**config.mk**
```make
export PLATFORM = asap7
export DESIGN_NAME = router_input_requester
export DESIGN_NICKNAME = d
export VERILOG_FILES = /design/src/rtl/router_input_requester_pkg.sv /design/src/rtl/router_input_requester_xy_route_calc.sv /design/src/rtl/router_input_requester.sv
export SDC_FILE = /design/constraint.sdc
export NUM_CORES = 1
export LEC_CHECK = 0
export ABC_AREA = 0
export BUFFER_PORTS_ARGS = -buffer_cell BUFx3_ASAP7_75t_R
export CAP_MARGIN = 30
export CELL_PAD_IN_SITES_DETAIL_PLACEMENT = 2
export CELL_PAD_IN_SITES_GLOBAL_PLACEMENT = 2
export CORE_ASPECT_RATIO = 1.75
export CORE_UTILIZATION = 31
export CORNER = TC
export DETAILED_ROUTE_END_ITERATION = 10
export PLACE_DENSITY = 0.84
export SLEW_MARGIN = 20
export SYNTH_ARGS = -nofsm -noshare
export SYNTH_HDL_FRONTEND = slang
export SYNTH_SLANG_ARGS = --single-unit
```
**constraint.sdc**
```tcl
# times in ps, capacitances in fF
create_clock -name clk -period 320 [get_ports clk]
set_input_delay 0 -clock clk [delete_from_list [all_inputs] [get_ports clk]]
set_output_delay 0 -clock clk [all_outputs]
set_load 2 [all_outputs]
```
**src/rtl/router_input_requester_pkg.sv**
```systemverilog
// Shared definitions for the router input-port requester: flit type codes,
// FSM state encoding, output-port indices and header field offsets.
package router_input_requester_pkg;

  // Flit type codes (one-hot).
  localparam logic [2:0] FlitHeader = 3'b001;
  localparam logic [2:0] FlitBody   = 3'b010;
  localparam logic [2:0] FlitTail   = 3'b100;

  // Requester states (one-hot).
  typedef enum logic [2:0] {
    StIdle = 3'b001,
    StReq  = 3'b010,
    StXfer = 3'b100
  } state_e;

  // Output port indices; req/gnt bit order is {W,S,E,N,L}.
  localparam int unsigned NumPorts = 5;
  localparam int unsigned PortL    = 0;
  localparam int unsigned PortN    = 1;
  localparam int unsigned PortE    = 2;
  localparam int unsigned PortS    = 3;
  localparam int unsigned PortW    = 4;

  // Header payload layout; dst_y follows dst_x and depends on the coordinate width.
  localparam int unsigned LenLsb  = 0;
  localparam int unsigned LenW    = 12;
  localparam int unsigned DstXLsb = 12;

  // Saturating increment for the 12-bit flit counter.
  function automatic logic [LenW-1:0] sat_inc(input logic [LenW-1:0] v);
    return (v == {LenW{1'b1}}) ? v : v + 12'd1;
  endfunction

endpackage

```
**src/rtl/router_input_requester_xy_route_calc.sv**
```systemverilog
// Combinational XY (X-first) route computation: destination coordinates in,
// one-hot output port {W,S,E,N,L} out.
module xy_route_calc
  import router_input_requester_pkg::*;
#(
  parameter int unsigned COORD_W = 1,
  parameter int unsigned CUR_X   = 0,
  parameter int unsigned CUR_Y   = 0
) (
  input  logic [COORD_W-1:0]  dst_x_i,
  input  logic [COORD_W-1:0]  dst_y_i,
  output logic [NumPorts-1:0] port_oh_o
);

  localparam logic [COORD_W-1:0] CurX = COORD_W'(CUR_X);
  localparam logic [COORD_W-1:0] CurY = COORD_W'(CUR_Y);

  // Resolve X first; only a matching X column looks at Y.
  always_comb begin
    port_oh_o = '0;
    if (dst_x_i > CurX) begin
      port_oh_o[PortE] = 1'b1;
    end else if (dst_x_i < CurX) begin
      port_oh_o[PortW] = 1'b1;
    end else if (dst_y_i > CurY) begin
      port_oh_o[PortS] = 1'b1;
    end else if (dst_y_i < CurY) begin
      port_oh_o[PortN] = 1'b1;
    end else begin
      port_oh_o[PortL] = 1'b1;
    end
  end

endmodule

```
**src/rtl/router_input_requester.sv**
```systemverilog
// Router input-port requester: decodes the HEADER at the head of the input
// FIFO, requests the XY-routed output port and streams the packet while
// granted, releasing the request after the TAIL flit.
// Optional: define ROUTER_LEN_CHECK_EN to add a sticky packet-length error output err_o.
module router_input_requester
  import router_input_requester_pkg::*;
#(
  parameter int unsigned DATA_W  = 32,
  parameter int unsigned COORD_W = 1,
  parameter int unsigned CUR_X   = 0,
  parameter int unsigned CUR_Y   = 0
) (
  input  logic                clk,
  input  logic                rst,
  input  logic                fifo_empty_i,
  input  logic [2:0]          fifo_flit_type_i,
  input  logic [DATA_W-1:0]   fifo_data_i,
  output logic                fifo_rd_en_o,
  input  logic [NumPorts-1:0] gnt_i,
  input  logic                out_ready_i,
  output logic [NumPorts-1:0] req_o,
  output logic [2:0]          req_flit_type_o,
  output logic [LenW-1:0]     req_length_o,
  output logic                out_valid_o,
  output logic [2:0]          out_flit_type_o,
  output logic [DATA_W-1:0]   out_data_o
`ifdef ROUTER_LEN_CHECK_EN
  ,
  output logic                err_o
`endif
);

  state_e              state_q, state_d;
  logic [NumPorts-1:0] req_q, req_d;
  logic [LenW-1:0]     len_q, len_d;
  logic [LenW-1:0]     cnt_q, cnt_d;
  logic                ov_q, ov_d;
  logic [2:0]          oft_q, oft_d;
  logic [DATA_W-1:0]   od_q, od_d;

  logic [COORD_W-1:0]  dst_x, dst_y;
  logic [NumPorts-1:0] route_oh;
  logic                head_is_hdr, head_is_tail, discard, xfer_pop;

  assign dst_x = fifo_data_i[DstXLsb +: COORD_W];
  assign dst_y = fifo_data_i[DstXLsb + COORD_W +: COORD_W];

  xy_route_calc #(
    .COORD_W (COORD_W),
    .CUR_X   (CUR_X),
    .CUR_Y   (CUR_Y)
  ) u_route (
    .dst_x_i   (dst_x),
    .dst_y_i   (dst_y),
    .port_oh_o (route_oh)
  );

  // Decode the FIFO head and the pop conditions for this cycle.
  always_comb begin
    head_is_hdr  = !fifo_empty_i && (fifo_flit_type_i == FlitHeader);
    head_is_tail = (fifo_flit_type_i == FlitTail);
    // Stray non-HEADER flits at an idle port belong to no packet: drop them.
    discard      = (state_q == StIdle) && !fifo_empty_i && (fifo_flit_type_i != FlitHeader);
    xfer_pop     = (state_q != StIdle) && |(gnt_i & req_q) && !fifo_empty_i && out_ready_i;
    fifo_rd_en_o = !rst && (discard || xfer_pop);
    req_flit_type_o = ((state_q != StIdle) && !fifo_empty_i) ? fifo_flit_type_i : 3'b000;
  end

  // Next-state logic for the request FSM, counter and output flit register.
  always_comb begin
    state_d = state_q;
    req_d   = req_q;
    len_d   = len_q;
    cnt_d   = cnt_q;
    ov_d    = xfer_pop;
    oft_d   = oft_q;
    od_d    = od_q;
    if (xfer_pop) begin
      oft_d = fifo_flit_type_i;
      od_d  = fifo_data_i;
    end
    unique case (state_q)
      StIdle: begin
        if (head_is_hdr) begin
          state_d = StReq;
          req_d   = route_oh;
          len_d   = fifo_data_i[LenLsb +: LenW];
        end
      end
      StReq: begin
        if (xfer_pop) begin
          state_d = StXfer;
          cnt_d   = 12'd1;
        end
      end
      StXfer: begin
        if (xfer_pop) begin
          if (head_is_tail) begin
            state_d = StIdle;
            req_d   = '0;
            cnt_d   = '0;
          end else begin
            cnt_d = sat_inc(cnt_q);
          end
        end
      end
      default: begin
        state_d = StIdle;
        req_d   = '0;
        cnt_d   = '0;
      end
    endcase
  end

  // State and registered outputs, synchronous active-high reset.
  always_ff @(posedge clk) begin
    if (rst) begin
      state_q <= StIdle;
      req_q   <= '0;
      len_q   <= '0;
      cnt_q   <= '0;
      ov_q    <= 1'b0;
      oft_q   <= '0;
      od_q    <= '0;
    end else begin
      state_q <= state_d;
      req_q   <= req_d;
      len_q   <= len_d;
      cnt_q   <= cnt_d;
      ov_q    <= ov_d;
      oft_q   <= oft_d;
      od_q    <= od_d;
    end
  end

  assign req_o           = req_q;
  assign req_length_o    = len_q;
  assign out_valid_o     = ov_q;
  assign out_flit_type_o = oft_q;
  assign out_data_o      = od_q;

`ifdef ROUTER_LEN_CHECK_EN
  logic        err_q, err_d;
  logic [12:0] cnt_inc;

  // Sticky length/framing error: wrong TAIL position, missing TAIL, stray flit, short header.
  always_comb begin
    err_d   = err_q;
    cnt_inc = {1'b0, cnt_q} + 13'd1;
    if (discard) begin
      err_d = 1'b1;
    end
    if ((state_q == StIdle) && head_is_hdr && (fifo_data_i[LenLsb +: LenW] < 12'd2)) begin
      err_d = 1'b1;
    end
    if (xfer_pop) begin
      if (head_is_tail) begin
        if (cnt_inc != {1'b0, len_q}) err_d = 1'b1;
      end else if (cnt_inc >= {1'b0, len_q}) begin
        err_d = 1'b1;
      end
    end
  end

  // Error flag register, cleared only by reset.
  always_ff @(posedge clk) begin
    if (rst) begin
      err_q <= 1'b0;
    end else begin
      err_q <= err_d;
    end
  end

  assign err_o = err_q;
`endif

endmodule

```
* Word-level counts from Yosys, hierarchy flattened
Cells that the tools add are included.
Word-level totals: output and inout bits 57, register bits after elaboration 56
Cells by class: mux-type cells 15, eq/ne operators 11, bitwise operators 2, reduce and logical (&&, ||, !) cells 15, $lt $le $gt $ge 2
Operator list (number):
- 3-bit two-way mux | 5
- 5-bit two-way mux | 3
- 5-bit one-hot mux with 3 select lines | 1
- 3-bit one-hot mux with 3 select lines | 1
- 1-bit logical AND | 8
- 2-bit != test (second input constant) | 4
- 4-bit AND reduction | 2
- 3-bit by 1-bit equality test with 1-bit output (second input constant) | 2
- 3-bit equality test (second input constant) | 2
- 3-bit by 1-bit != test with 1-bit output (second input constant) | 2
- 5-bit AND | 1
- 1-bit two-way mux | 5
- 5-bit OR reduction | 1
- 3-bit by 2-bit equality test with 1-bit output (second input constant) | 1
- 1-bit > comparator (second input constant) | 2
- 1-bit zero test | 2
- 2-bit AND reduction | 1
- 1-bit logical OR | 1
- 1-bit NOT | 1

* Depth between registers and ports, before layout
Gate-level depths: netlist of run 1.
word-level depth 7, gate-level depth with buffers 8, depth with buffers taken out 5

* By module
From an unflattened synthesis of run 1, not the netlist that was laid out.
Second synthesis, totals: cell total of the unflattened synthesis 284, area total of the unflattened synthesis 35.459 um^2
Modules (own cells, without submodules):
- router_input_requester | sequential area each 16.330 um^2, times used 1, area each 34.905 um^2, cells an instance 277
- xy_route_calc | sequential area each 0.000 um^2, times used 1, area each 0.554 um^2, cells an instance 7

* Worst setup path before layout of run 1
OpenSTA, ideal clock, no wires.
path kind register to register, start reg state_q[0], end reg od_q[8] (netlist: out_data_o[8]), stages on the path, launching flop included 9, buffers on the path 3, setup slack 61.9 ps, data arrival time 238.0 ps, cell sequence DFFHQNx1 > INVx2 > AND3x1 > BUFx3 > OR4x1 > BUFx6f > BUFx6f > NAND2x1 > OA211x2
Between the ends: cells in the longest elaborated chain, start to end 4
RTL lines:
- start: declaration | RTL line router_input_requester.sv:33 | state_e state_q, state_d;
- start signal: assignment | RTL line router_input_requester.sv:118 | state_q <= StIdle;
- start signal: assignment | RTL line router_input_requester.sv:126 | state_q <= state_d;
- 3-bit by 1-bit != test with 1-bit output | RTL line router_input_requester.sv:64 | xfer_pop = (state_q != StIdle) && |(gnt_i & req_q) && !fifo_empty_i && out_ready_i;
- 1-bit logical AND (3 in series) | RTL line router_input_requester.sv:64
- end signal: assignment | RTL line router_input_requester.sv:124 | od_q <= '0;
- end signal: assignment | RTL line router_input_requester.sv:132 | od_q <= od_d;
- end: declaration | RTL line router_input_requester.sv:39 | logic [DATA_W-1:0] od_q, od_d;
No other way between the ends. A chain may end at the register's enable or synchronous reset.

* Worst setup path after layout of run 1
start reg req_q[2] (netlist: req_o[2]), end out fifo_rd_en_o
Between the ends: cells in the longest elaborated chain, start to end 7
RTL lines:
- start: declaration | RTL line router_input_requester.sv:34 | logic [NumPorts-1:0] req_q, req_d;
- start signal: assignment | RTL line router_input_requester.sv:127 | req_q <= req_d;
- 5-bit AND | RTL line router_input_requester.sv:64
- 5-bit OR reduction | RTL line router_input_requester.sv:64
- 1-bit logical AND (3 in series) | RTL line router_input_requester.sv:64
- 1-bit logical OR | RTL line router_input_requester.sv:65 | fifo_rd_en_o = !rst && (discard || xfer_pop);
- 1-bit logical AND | RTL line router_input_requester.sv:65
- end: declaration | RTL line router_input_requester.sv:18 | output logic fifo_rd_en_o,
No other way between the ends.

==> metrics.log, run 1 <==
INFO  metric numCtsBuffers = 5
INFO  metric post-synth-top-area-cell = DFFHQNx1_ASAP7_75t_R
INFO  metric detail-route-antenna-nets = 0
INFO  metric post_synth_inst_count = 277
INFO  metric hold_path.startpoint = fifo_data_i[6]
INFO  metric ratio_of_cells_with_drive_above_1_in_the_final_layout = 0.573
INFO  metric drt-pass1-iter-count = 3
INFO  metric cts.clk_slew.worst_paths = a little over 30 ps
INFO  metric worst-slew-pin-transition = 118 ps
INFO  metric clock_latency = 59 ps
INFO  metric critical_path.max_stage_delay = 64 ps
INFO  metric setup_repair_after_global_routing_missed_its_margin = false
INFO  metric groute.layer.m4.usage = 0.0199
INFO  metric regToRegSetupSlack = ~25 ps
INFO  metric yosys_register_bits = between 50 and 60
INFO  metric global_route.overflow_total = 0
INFO  metric setup-tns-final = 0 ps
INFO  metric detail_route.iter0.violations = 69
INFO  metric ios = 101
INFO  metric place_worst_setup_slack = 56.1 ps
INFO  metric cts_tree = built
INFO  metric grt_start_max_net_pins = 51
INFO  metric m3_usage = 0.190
INFO  metric worstReg2RegEnd = out_data_o[17]
INFO  metric clockBufferDepth = 2
INFO  metric outcome = finished, final reports clean
INFO  metric yosysUniqueCellTypes = 25
INFO  metric holdWs = 2.62 ps
INFO  metric max-vdd-ir-drop = around 0.0030 V
INFO  metric die_height = 16.1 um
INFO  metric via_per_inst = 5.44
INFO  metric worst_clock_skew = 3.57 ps
INFO  metric critPathLaunchType = register
INFO  metric syn-cell-area = 35.2 um^2
INFO  metric final-hold-violation-count = 0
INFO  metric max_cap_viol_count = 0
INFO  metric synth-warning-count = 1
INFO  metric globalplace.congestion = 0.509
INFO  metric drt-wirelength-per-cell = 1.93 um
INFO  metric die_width = 10.1 um
INFO  metric most_frequent_cells_in_the_layout = 101 x BUFx3_ASAP7_75t_R, 89 x BUFx2_ASAP7_75t_R, 61 x INVx1_ASAP7_75t_R
INFO  metric globalRouteTotalUtil = 0.0819
INFO  metric finalSetupViolCount = 0
INFO  metric vias = between 3000 and 4000
INFO  metric globalRoute.busiestLayer = M3
INFO  metric ys_seq_area_frac = 0.447
INFO  metric rows = 51
INFO  metric cellLeakagePower = approximately 54 nW
INFO  metric detail_placement_hpwl = 664 um
INFO  metric proportion_of_netlist_area_held_by_the_largest_area_contributor = 0.447
INFO  metric layout.filler_cells = around 770
INFO  metric synth-async-reset-ratio = 0
INFO  metric root_buffer = BUFx4_ASAP7_75t_R
INFO  metric grtUsagem2 = 0.149
INFO  metric rr_worst_depth = 5
INFO  metric floorplan.core_area = about 110 um^2
INFO  metric antenna_diode_instance_count = 0
INFO  metric slew_margin_rel = 0.632
INFO  metric hold_class = input pin to register
INFO  metric cp_slowest_cell = DFFHQNx1_ASAP7_75t_R
INFO  metric floorplan.die_area = 162 um^2
INFO  metric layout.cells.most_common = BUFx3_ASAP7_75t_R
INFO  metric postRouteWirelength = 1.08 mm
INFO  metric cp_max_fo = 23
INFO  metric effective_utilization_at_floorplan = 0.320
INFO  metric final_max_slew_viol_count = 0
INFO  metric post_synth.cell_area_avg = about 0.13 um^2
INFO  metric worstPathArrival = about 310 ps
INFO  metric flow.area_growth_from_synthesis = 48.5%
INFO  metric numClockSinks = 54
INFO  metric fin_crit = 307 ps
INFO  metric critPathCaptureType = output pin
INFO  metric holdPathStages = 4
INFO  metric finalWorstSetupSlack = between 10 and 15 ps
INFO  metric crit-reg2reg-launch = req_o[2]
INFO  metric htree_levels = 2
INFO  metric finalInstanceArea = 52.3 um^2
INFO  metric drc = 0
INFO  metric cells_along_the_critical_path = OA222x2, OR4x1, BUFx6f, OA21x2, NOR2x1, BUFx3
INFO  metric cell_area_after_placement = 44.6 um^2
INFO  metric highest_attainable_clock_frequency = about 3300 MHz
INFO  metric post-route-period-util = 0.959
INFO  metric nets = 500
INFO  metric grt_pass1_wl = approximately 1.7 mm
INFO  metric areal_power_density_over_the_cells = 9820 mW/mm^2
INFO  metric worstHoldEndpoint = out_data_o[6]
INFO  metric postSynth.topFlopCell = DFFHQNx1_ASAP7_75t_R
INFO  metric timing_worst_setup_path_type = register to output pin
INFO  metric place.port_buffers = 96
INFO  metric first_global_vias = 3159
INFO  metric worst_ep_required_time = 320 ps
INFO  metric synth_area_leaders = DFFHQNx1_ASAP7_75t_R 45%, OA211x2_ASAP7_75t_R 16%, NAND2x1_ASAP7_75t_R 12%, INVx1_ASAP7_75t_R 7.6%, BUFx12f_ASAP7_75t_R 3.0%
[cell families after synthesis]
group / count (synthesis) / share of synthesized area
flops: 54 / 0.447
compound gates: 59 / 0.197
simple gates: 80 / 0.203
buf+inv: 83 / 0.152
other cells: 1 / 0.00124
[metal layers]
layer / wire, um / up-vias / share of wire
M6: 0 / 0 / 0
M2: 358 / 1610 / 0.33
M4: 61 / 58 / 0.057
M7: 0 / - / 0
M3: 598 / 133 / 0.55
M1: - / 1241 / -
M5: 59 / 0 / 0.055
[cell type report]
class / instances / area, um^2 / share of cell area
Multi-Input combinational cell: 139 / 14.1 / 0.269
Tap cell: 102 / 2.97 / 0.0569
Clock buffer: 7 / 1.02 / 0.0195
Timing Repair Buffer: 191 / 15.5 / 0.297
Clock inverter: 1 / 0.0729 / 0.00139
Tie cell: 2 / 0.0875 / 0.00167
Inverter: 63 / 2.78 / 0.0532
Sequential cell: 54 / 15.7 / 0.301
[state kept, by name, indices dropped and copies added, names as in the netlist]
| name | count |
|---|---|
| out_data_o | 32 |
| out_flit_type_o | 3 |
| out_valid_o | 1 |
| req_length_o | 12 |
| req_o | 3 |
| state_q | 3 |
[metrics by stage]
step,std cells,utilization,total power (W)
after floorplan,278,-,0.000333
after global placement,462,0.406,0.000370
after detailed placement,462,0.406,0.000372
after CTS,551,0.469,0.000511
after global routing,559,0.475,0.000530
final,559,0.475,0.000513
[critical path: cells and delay by family, from the launching register on]
kind	cells	cell delay, ps
simple gates	2	58
buf+inv	2	51
flops	1	64
compound gates	2	68
[where the power goes]
part	total, W	switching (W)	internal (W)	leakage [nW]
logic	0.000148	0.0000675	0.0000808	41.2
clock network	0.000129	0.0000651	0.0000639	1.46
registers	0.000236	0.0000121	0.000224	11.8
total	0.000513	0.000145	0.000369	54.5
[worst max-delay path by stage]
stage / from / end / cells after the start
after floorplan: state_q[0] / out_data_o[8] / 8
after global placement: req_o[2] / out_data_o[2] / 5
after detailed placement: req_o[3] / out_data_o[2] / 5
after CTS: req_o[3] / fifo_rd_en_o / 6
after global routing: req_o[2] / fifo_rd_en_o / 6
final: req_o[2] / fifo_rd_en_o / 6
[cells in the mapped netlist (3+ instances only)]
cell and number:
AND4x1_ASAP7_75t_R 3, AOI21x1_ASAP7_75t_R 3, BUFx12f_ASAP7_75t_R 4, AND3x1_ASAP7_75t_R 3, NAND2x1_ASAP7_75t_R 49, AND2x2_ASAP7_75t_R 8, OA211x2_ASAP7_75t_R 49, AO21x1_ASAP7_75t_R 3
OR4x1_ASAP7_75t_R 3, BUFx3_ASAP7_75t_R 3, OR3x1_ASAP7_75t_R 4, NOR2x1_ASAP7_75t_R 6, BUFx6f_ASAP7_75t_R 3, BUFx2_ASAP7_75t_R 8, INVx1_ASAP7_75t_R 61, DFFHQNx1_ASAP7_75t_R 54
[timing repair]
| item | CTS | global route |
|---|---|---|
| gates resized for setup | 0 | 3 |
| hold buffers | 81 | 7 |
| endpoints found under the hold margin | 53 | 8 |
| setup buffers | 0 | 1 |
| endpoints found under the setup margin | 0 | 1 |
Note: power is estimated with default switching activity, not from simulation.
==> run 2, diff against run 1 <==
- PLACE_DENSITY: 0.84 -> unset
- PLACE_DENSITY_LB_ADDON: unset -> 0.1
==> run 2 against run 1 <==
Net effect: critical path depth is the same; critical endpoint unchanged; setup slack gained 6.0 ps; non-clock buffer count grew 6; clock power shrank 3%; routed wire length shrank 9.8%; final area grew 0.78%; sequential share of layout area shrank 0.23 points; die area is the same; largest power group unchanged.
==> metrics.log, run 2 (same netlist as run 1, synthesis figures left out) <==
INFO  metric m3_usage = 0.158
INFO  metric cts.clk_slew.worst_paths = 29 ps
INFO  metric die_height = 16.1 um
INFO  metric cts_tree = built
INFO  metric critPathLaunchType = register
INFO  metric globalRouteTotalUtil = 0.0727
INFO  metric nets = between 500 and 600
INFO  metric outcome = finished, final reports clean
INFO  metric worst-slew-pin-transition = between 90 and 100 ps
INFO  metric fin_crit = 301 ps
INFO  metric root_buffer = BUFx4_ASAP7_75t_R
INFO  metric detail_placement_hpwl = 620 um
INFO  metric slew_margin_rel = 0.696
INFO  metric clockBufferDepth = 2
INFO  metric cellLeakagePower = 55.0 nW
INFO  metric rr_worst_depth = 6
INFO  metric worst_clock_skew = ~3.2 ps
INFO  metric grt_pass1_wl = 1.50 mm
INFO  metric areal_power_density_over_the_cells = a little under 10000 mW/mm^2
INFO  metric setup-tns-final = 0 ps
INFO  metric cp_max_fo = 25
INFO  metric rows = approximately 50
INFO  metric detail-route-antenna-nets = 0
INFO  metric floorplan.die_area = 162 um^2
INFO  metric grtUsagem2 = 0.139
INFO  metric hold_class = input pin to register
INFO  metric worstHoldEndpoint = out_data_o[26]
INFO  metric drt-pass1-iter-count = 3
INFO  metric place.port_buffers = 96
INFO  metric most_frequent_cells_in_the_layout = 104 x BUFx3_ASAP7_75t_R, 92 x BUFx2_ASAP7_75t_R, 61 x INVx1_ASAP7_75t_R
INFO  metric via_per_inst = 5.36
INFO  metric ratio_of_cells_with_drive_above_1_in_the_final_layout = 0.578
INFO  metric worstPathArrival = 301 ps
INFO  metric setup_repair_after_global_routing_missed_its_margin = false
INFO  metric numCtsBuffers = 5
INFO  metric postRouteWirelength = 972 um
INFO  metric detail_route.iter0.violations = 43
INFO  metric globalRoute.busiestLayer = M3
INFO  metric worstReg2RegEnd = out_data_o[15]
INFO  metric final-hold-violation-count = 0
INFO  metric finish.cell_count_without_fillers = 564
INFO  metric largest_register_ffs = 32
INFO  metric global_route.overflow_total = 0
INFO  metric timing_worst_setup_path_type = register to output pin
INFO  metric floorplan.core_area = roughly 110 um^2
INFO  metric numClockSinks = 54
INFO  metric cell_area_after_placement = 44.6 um^2
INFO  metric holdPathStages = 4
INFO  metric critPathCaptureType = output pin
INFO  metric regToRegSetupSlack = 33 ps
INFO  metric htree_levels = 2
INFO  metric layout.cells.most_common = BUFx3_ASAP7_75t_R
INFO  metric max-vdd-ir-drop = approximately 0.0028 V
INFO  metric ios = 101
INFO  metric effective_utilization_at_floorplan = 0.320
INFO  metric die_width = 10.1 um
INFO  metric drc = 0
INFO  metric grt_start_max_net_pins = 49
INFO  metric antenna_diode_instance_count = 0
INFO  metric vias = 3021
INFO  metric crit-reg2reg-launch = req_o[2]
INFO  metric clock_latency = around 60 ps
INFO  metric first_global_vias = 3211
INFO  metric post-route-period-util = 0.940
INFO  metric globalplace.congestion = 0.528
INFO  metric final_max_slew_viol_count = 0
INFO  metric finalSetupViolCount = 0
INFO  metric layout.filler_cells = just over 800
INFO  metric groute.layer.m4.usage = 0.0253
INFO  metric drt-wirelength-per-cell = 1.72 um
INFO  metric max_cap_viol_count = 0
INFO  metric finalInstanceArea = 52.7 um^2
INFO  metric flow.area_growth_from_synthesis = 49.7%
INFO  metric dpl.cell_count = 461
INFO  metric highest_attainable_clock_frequency = 3320 MHz
INFO  metric hold_path.startpoint = fifo_data_i[26]
INFO  metric worst_ep_required_time = 320 ps
-- run 2: cell count changes in the layout (fill, tap and decap cells not counted), sizes merged --
| cell | delta |
|---|---|
| BUF | +6 |
| INV | -1 |
-- run 2: area by class of cell --
type / count / area, um^2 / area share
clock buffer: 7 / 1.02 / 0.0194
inverter: 63 / 2.78 / 0.0528
multi-input combinational: 139 / 14.1 / 0.267
sequential: 54 / 15.7 / 0.299
tap: 102 / 2.97 / 0.0564
tie: 2 / 0.0875 / 0.00166
timing repair buffer: 197 / 16.0 / 0.304
-- run 2: repair_timing --
action,4_1_cts,5_1_grt
endpoints found under the setup margin,1,1
endpoints found under the hold margin,53,14
resized for setup,1,2
hold buffers,78,13
setup buffers,0,5
-- run 2: layer usage --
layer,up-vias,wire length (um)
M2,1579,355
M7,-,0
M1,1252,-
M3,141,499
M4,49,68
M5,0,49
M6,0,0
-- run 2: worst max-delay path by stage --
stage               startpoint        endpoint  slack [ps]  depth (start not counted)
global route          req_o[2]    fifo_rd_en_o           6                          6
detailed placement    req_o[2]  out_data_o[20]          56                          5
global placement      req_o[2]  out_data_o[16]          57                          5
finish                req_o[2]    fifo_rd_en_o          19                          6
CTS                   req_o[2]    fifo_rd_en_o           3                          6
floorplan           state_q[0]   out_data_o[8]          62                          8
-- run 2: critical path, stage by stage (launching register included) --
cell and delay (ps):
DFFHQNx1_ASAP7_75t_R 62, OA222x2_ASAP7_75t_R 41, OR4x1_ASAP7_75t_R 49, BUFx6f_ASAP7_75t_R 33, OA21x2_ASAP7_75t_R 26, NOR2x1_ASAP7_75t_R 10, BUFx3_ASAP7_75t_R 20
-- run 2: power by group --
part / internal, W / switching [W] / total (W) / leakage, nW
logic: 0.0000857 / 0.0000667 / 0.000152 / 41.8
clock network: 0.0000627 / 0.0000626 / 0.000125 / 1.38
registers: 0.000224 / 0.0000122 / 0.000236 / 11.8
total: 0.000372 / 0.000142 / 0.000514 / 55.0
-- run 2: through the flow --
step | utilization | total power, W | setup WS (ps) | hold WS [ps]
5_1_grt | 0.479 | 0.000533 | 5.70 | -0.182
2_1_floorplan | - | 0.000333 | 61.9 | 19.4
6_report | 0.479 | 0.000514 | 19.1 | 2.69
3_5_place_dp | 0.405 | 0.000372 | 55.9 | 24.0
4_1_cts | 0.466 | 0.000509 | 2.53 | 0.117
3_3_place_gp | 0.405 | 0.000371 | 56.5 | 23.9
==> run 3, diff against run 2 <==
- BUFFER_PORTS_ARGS: -buffer_cell BUFx3_ASAP7_75t_R -> unset
- CORE_UTILIZATION: 31 -> 38
- DONT_BUFFER_PORTS: unset -> 1
==> run 3 against run 2 <==
Net effect: via count decreased by 6.6%; final cell count decreased by 13%; highest routed layer unchanged; final area decreased by 13%; register-to-register slack got worse by 16 ps; utilization increased by 3.3 points; count of clock-buffer cells in the layout decreased by 1.
==> metrics.log, run 3 (same netlist as run 1, synthesis figures left out) <==
INFO  metric areal_power_density_over_the_cells = a little under 10000 mW/mm^2
INFO  metric die_width = 9.28 um
INFO  metric setup_repair_after_global_routing_missed_its_margin = false
INFO  metric largest_register_ffs = 32
INFO  metric effective_utilization_at_floorplan = 0.392
INFO  metric global_route.overflow_total = 0
INFO  metric critPathCaptureType = output pin
INFO  metric cts_tree = built
INFO  metric grt_pass1_wl = 1.41 mm
INFO  metric clockBufferDepth = 2
INFO  metric drt-wirelength-per-cell = 1.91 um
INFO  metric detail_route.iter0.violations = 29
INFO  metric dpl.cell_count = 354
INFO  metric globalRouteTotalUtil = 0.0810
INFO  metric fin_crit = a little over 300 ps
INFO  metric antenna_diode_instance_count = 0
INFO  metric first_global_vias = 2841
INFO  metric highest_attainable_clock_frequency = roughly 3300 MHz
INFO  metric vias = 2821
INFO  metric final_max_slew_viol_count = 0
INFO  metric cellLeakagePower = 43.4 nW
INFO  metric final-hold-violation-count = 0
INFO  metric worst_clock_skew = 3.93 ps
INFO  metric critPathLaunchType = register
INFO  metric place.port_buffers = 0
INFO  metric holdPathStages = 4
INFO  metric max-vdd-ir-drop = 0.00233 V
INFO  metric rows = 46
INFO  metric drc = 0
INFO  metric cp_num_buf_inv = 1
INFO  metric ratio_of_cells_with_drive_above_1_in_the_final_layout = 0.511
INFO  metric floorplan.core_area = 89.9 um^2
INFO  metric cp_slowest_cell = DFFHQNx1_ASAP7_75t_R
INFO  metric die_height = ~15 um
INFO  metric worst_ep_required_time = 320 ps
INFO  metric rr_worst_depth = 6
INFO  metric post-route-period-util = 0.957
INFO  metric root_buffer = BUFx4_ASAP7_75t_R
INFO  metric globalplace.congestion = 0.520
INFO  metric cells_along_the_critical_path = OA222x2, OR4x1, BUFx8, OA21x2, NOR2x1
INFO  metric detail_placement_hpwl = between 500 and 600 um
INFO  metric postRouteWirelength = 937 um
INFO  metric finalSetupViolCount = 0
INFO  metric timing_worst_setup_path_type = register to output pin
INFO  metric hold_class = input pin to register
INFO  metric numCtsBuffers = 5
INFO  metric number_of_post_cts_setup_repair_buffers = 0
INFO  metric slew_margin_rel = 0.533
INFO  metric floorplan.die_area = 137 um^2
INFO  metric worstPathArrival = 306 ps
INFO  metric cp_max_fo = 73
INFO  metric critical_path.top_delay_family = compound AO/OA/AOI/OAI gates
INFO  metric detail-route-antenna-nets = 0
INFO  metric most_frequent_cells_in_the_layout = 130 x BUFx2_ASAP7_75t_R, 61 x INVx1_ASAP7_75t_R, 54 x DFFHQNx1_ASAP7_75t_R
INFO  metric nets = 443
INFO  metric htree_levels = 2
INFO  metric via_per_inst = between 5 and 6
INFO  metric critical_path_depth = 5
INFO  metric clock_latency = 59 ps
INFO  metric numClockSinks = 54
INFO  metric drt-pass1-iter-count = 4
INFO  metric finish.cell_count_without_fillers = approximately 490
INFO  metric grt_start_max_net_pins = 74
INFO  metric critical_path.max_stage_delay = around 64 ps
INFO  metric worst-slew-pin-transition = between 100 and 150 ps
INFO  metric ios = 101
INFO  metric cts.clk_slew.worst_paths = about 29 ps
INFO  metric setup-tns-final = 0 ps
INFO  metric max_cap_viol_count = 0
INFO  metric outcome = finished, final reports clean
INFO  metric flow.area_growth_from_synthesis = 30.6%
INFO  metric layout.cells.most_common = BUFx2_ASAP7_75t_R
run 3: layout make-up:
type | instances | area, um^2
clock buffers | 6 | 0.627
clock inverters | 1 | 0.0729
fillers | 650 | 43.9
inverters | 63 | 2.78
multi-input cells | 139 | 14.1
flip-flops and latches | 54 | 15.7
well taps | 92 | 2.68
tie cells | 2 | 0.0875
repair buffers | 134 | 9.91
run 3: worst reg2reg max path, stage delays in order, from the launching register on:
cell and delay [ps]:
DFFHQNx1_ASAP7_75t_R 64, OA222x2_ASAP7_75t_R 42, OR4x1_ASAP7_75t_R 41, BUFx8_ASAP7_75t_R 49
NAND2x1_ASAP7_75t_R 48, OA211x2_ASAP7_75t_R 30, BUFx2_ASAP7_75t_R 18
run 3: final timing paths:
check         startpoint  slack, ps        endpoint
max             req_o[2]         14    fifo_rd_en_o
min reg2reg     req_o[2]         78        req_o[2]
min          out_ready_i          3      state_q[0]
max reg2reg     req_o[2]         17  out_data_o[16]
run 3: what timing repair did:
action,CTS,global route
setup endpoints to repair,0,1
hold buffers,101,29
hold endpoints to repair,54,23
gates resized for setup,0,1
run 3: power breakdown:
part | internal (W) | leakage, nW | switching [W]
combinational | 0.0000605 | 30.7 | 0.0000598
sequential | 0.000224 | 11.8 | 0.0000128
clock | 0.0000356 | 0.810 | 0.0000609
total | 0.000320 | 43.4 | 0.000133
run 3: routing by layer:
metal	routed length [um]	global-route usage	up-vias
M7	0	0	-
M6	0	0	0
M5	42	0.0291	0
M4	64	0.0309	49
M3	485	0.180	145
M2	344	0.151	1501
M1	-	-	1126
run 3: through the flow:
stage	worst slack, ps	power, W	utilization	instance area (um^2)	hold slack [ps]
detailed placement	46.0	0.000338	0.398	35.8	-4.45
global placement	44.8	0.000337	0.398	35.8	-4.67
finish	13.7	0.000454	0.512	46.0	3.28
global route	0.0669	0.000469	0.512	46.0	0.473
CTS	1.93	0.000451	0.488	43.8	-47.8
floorplan	61.9	0.000333	-	35.3	19.4
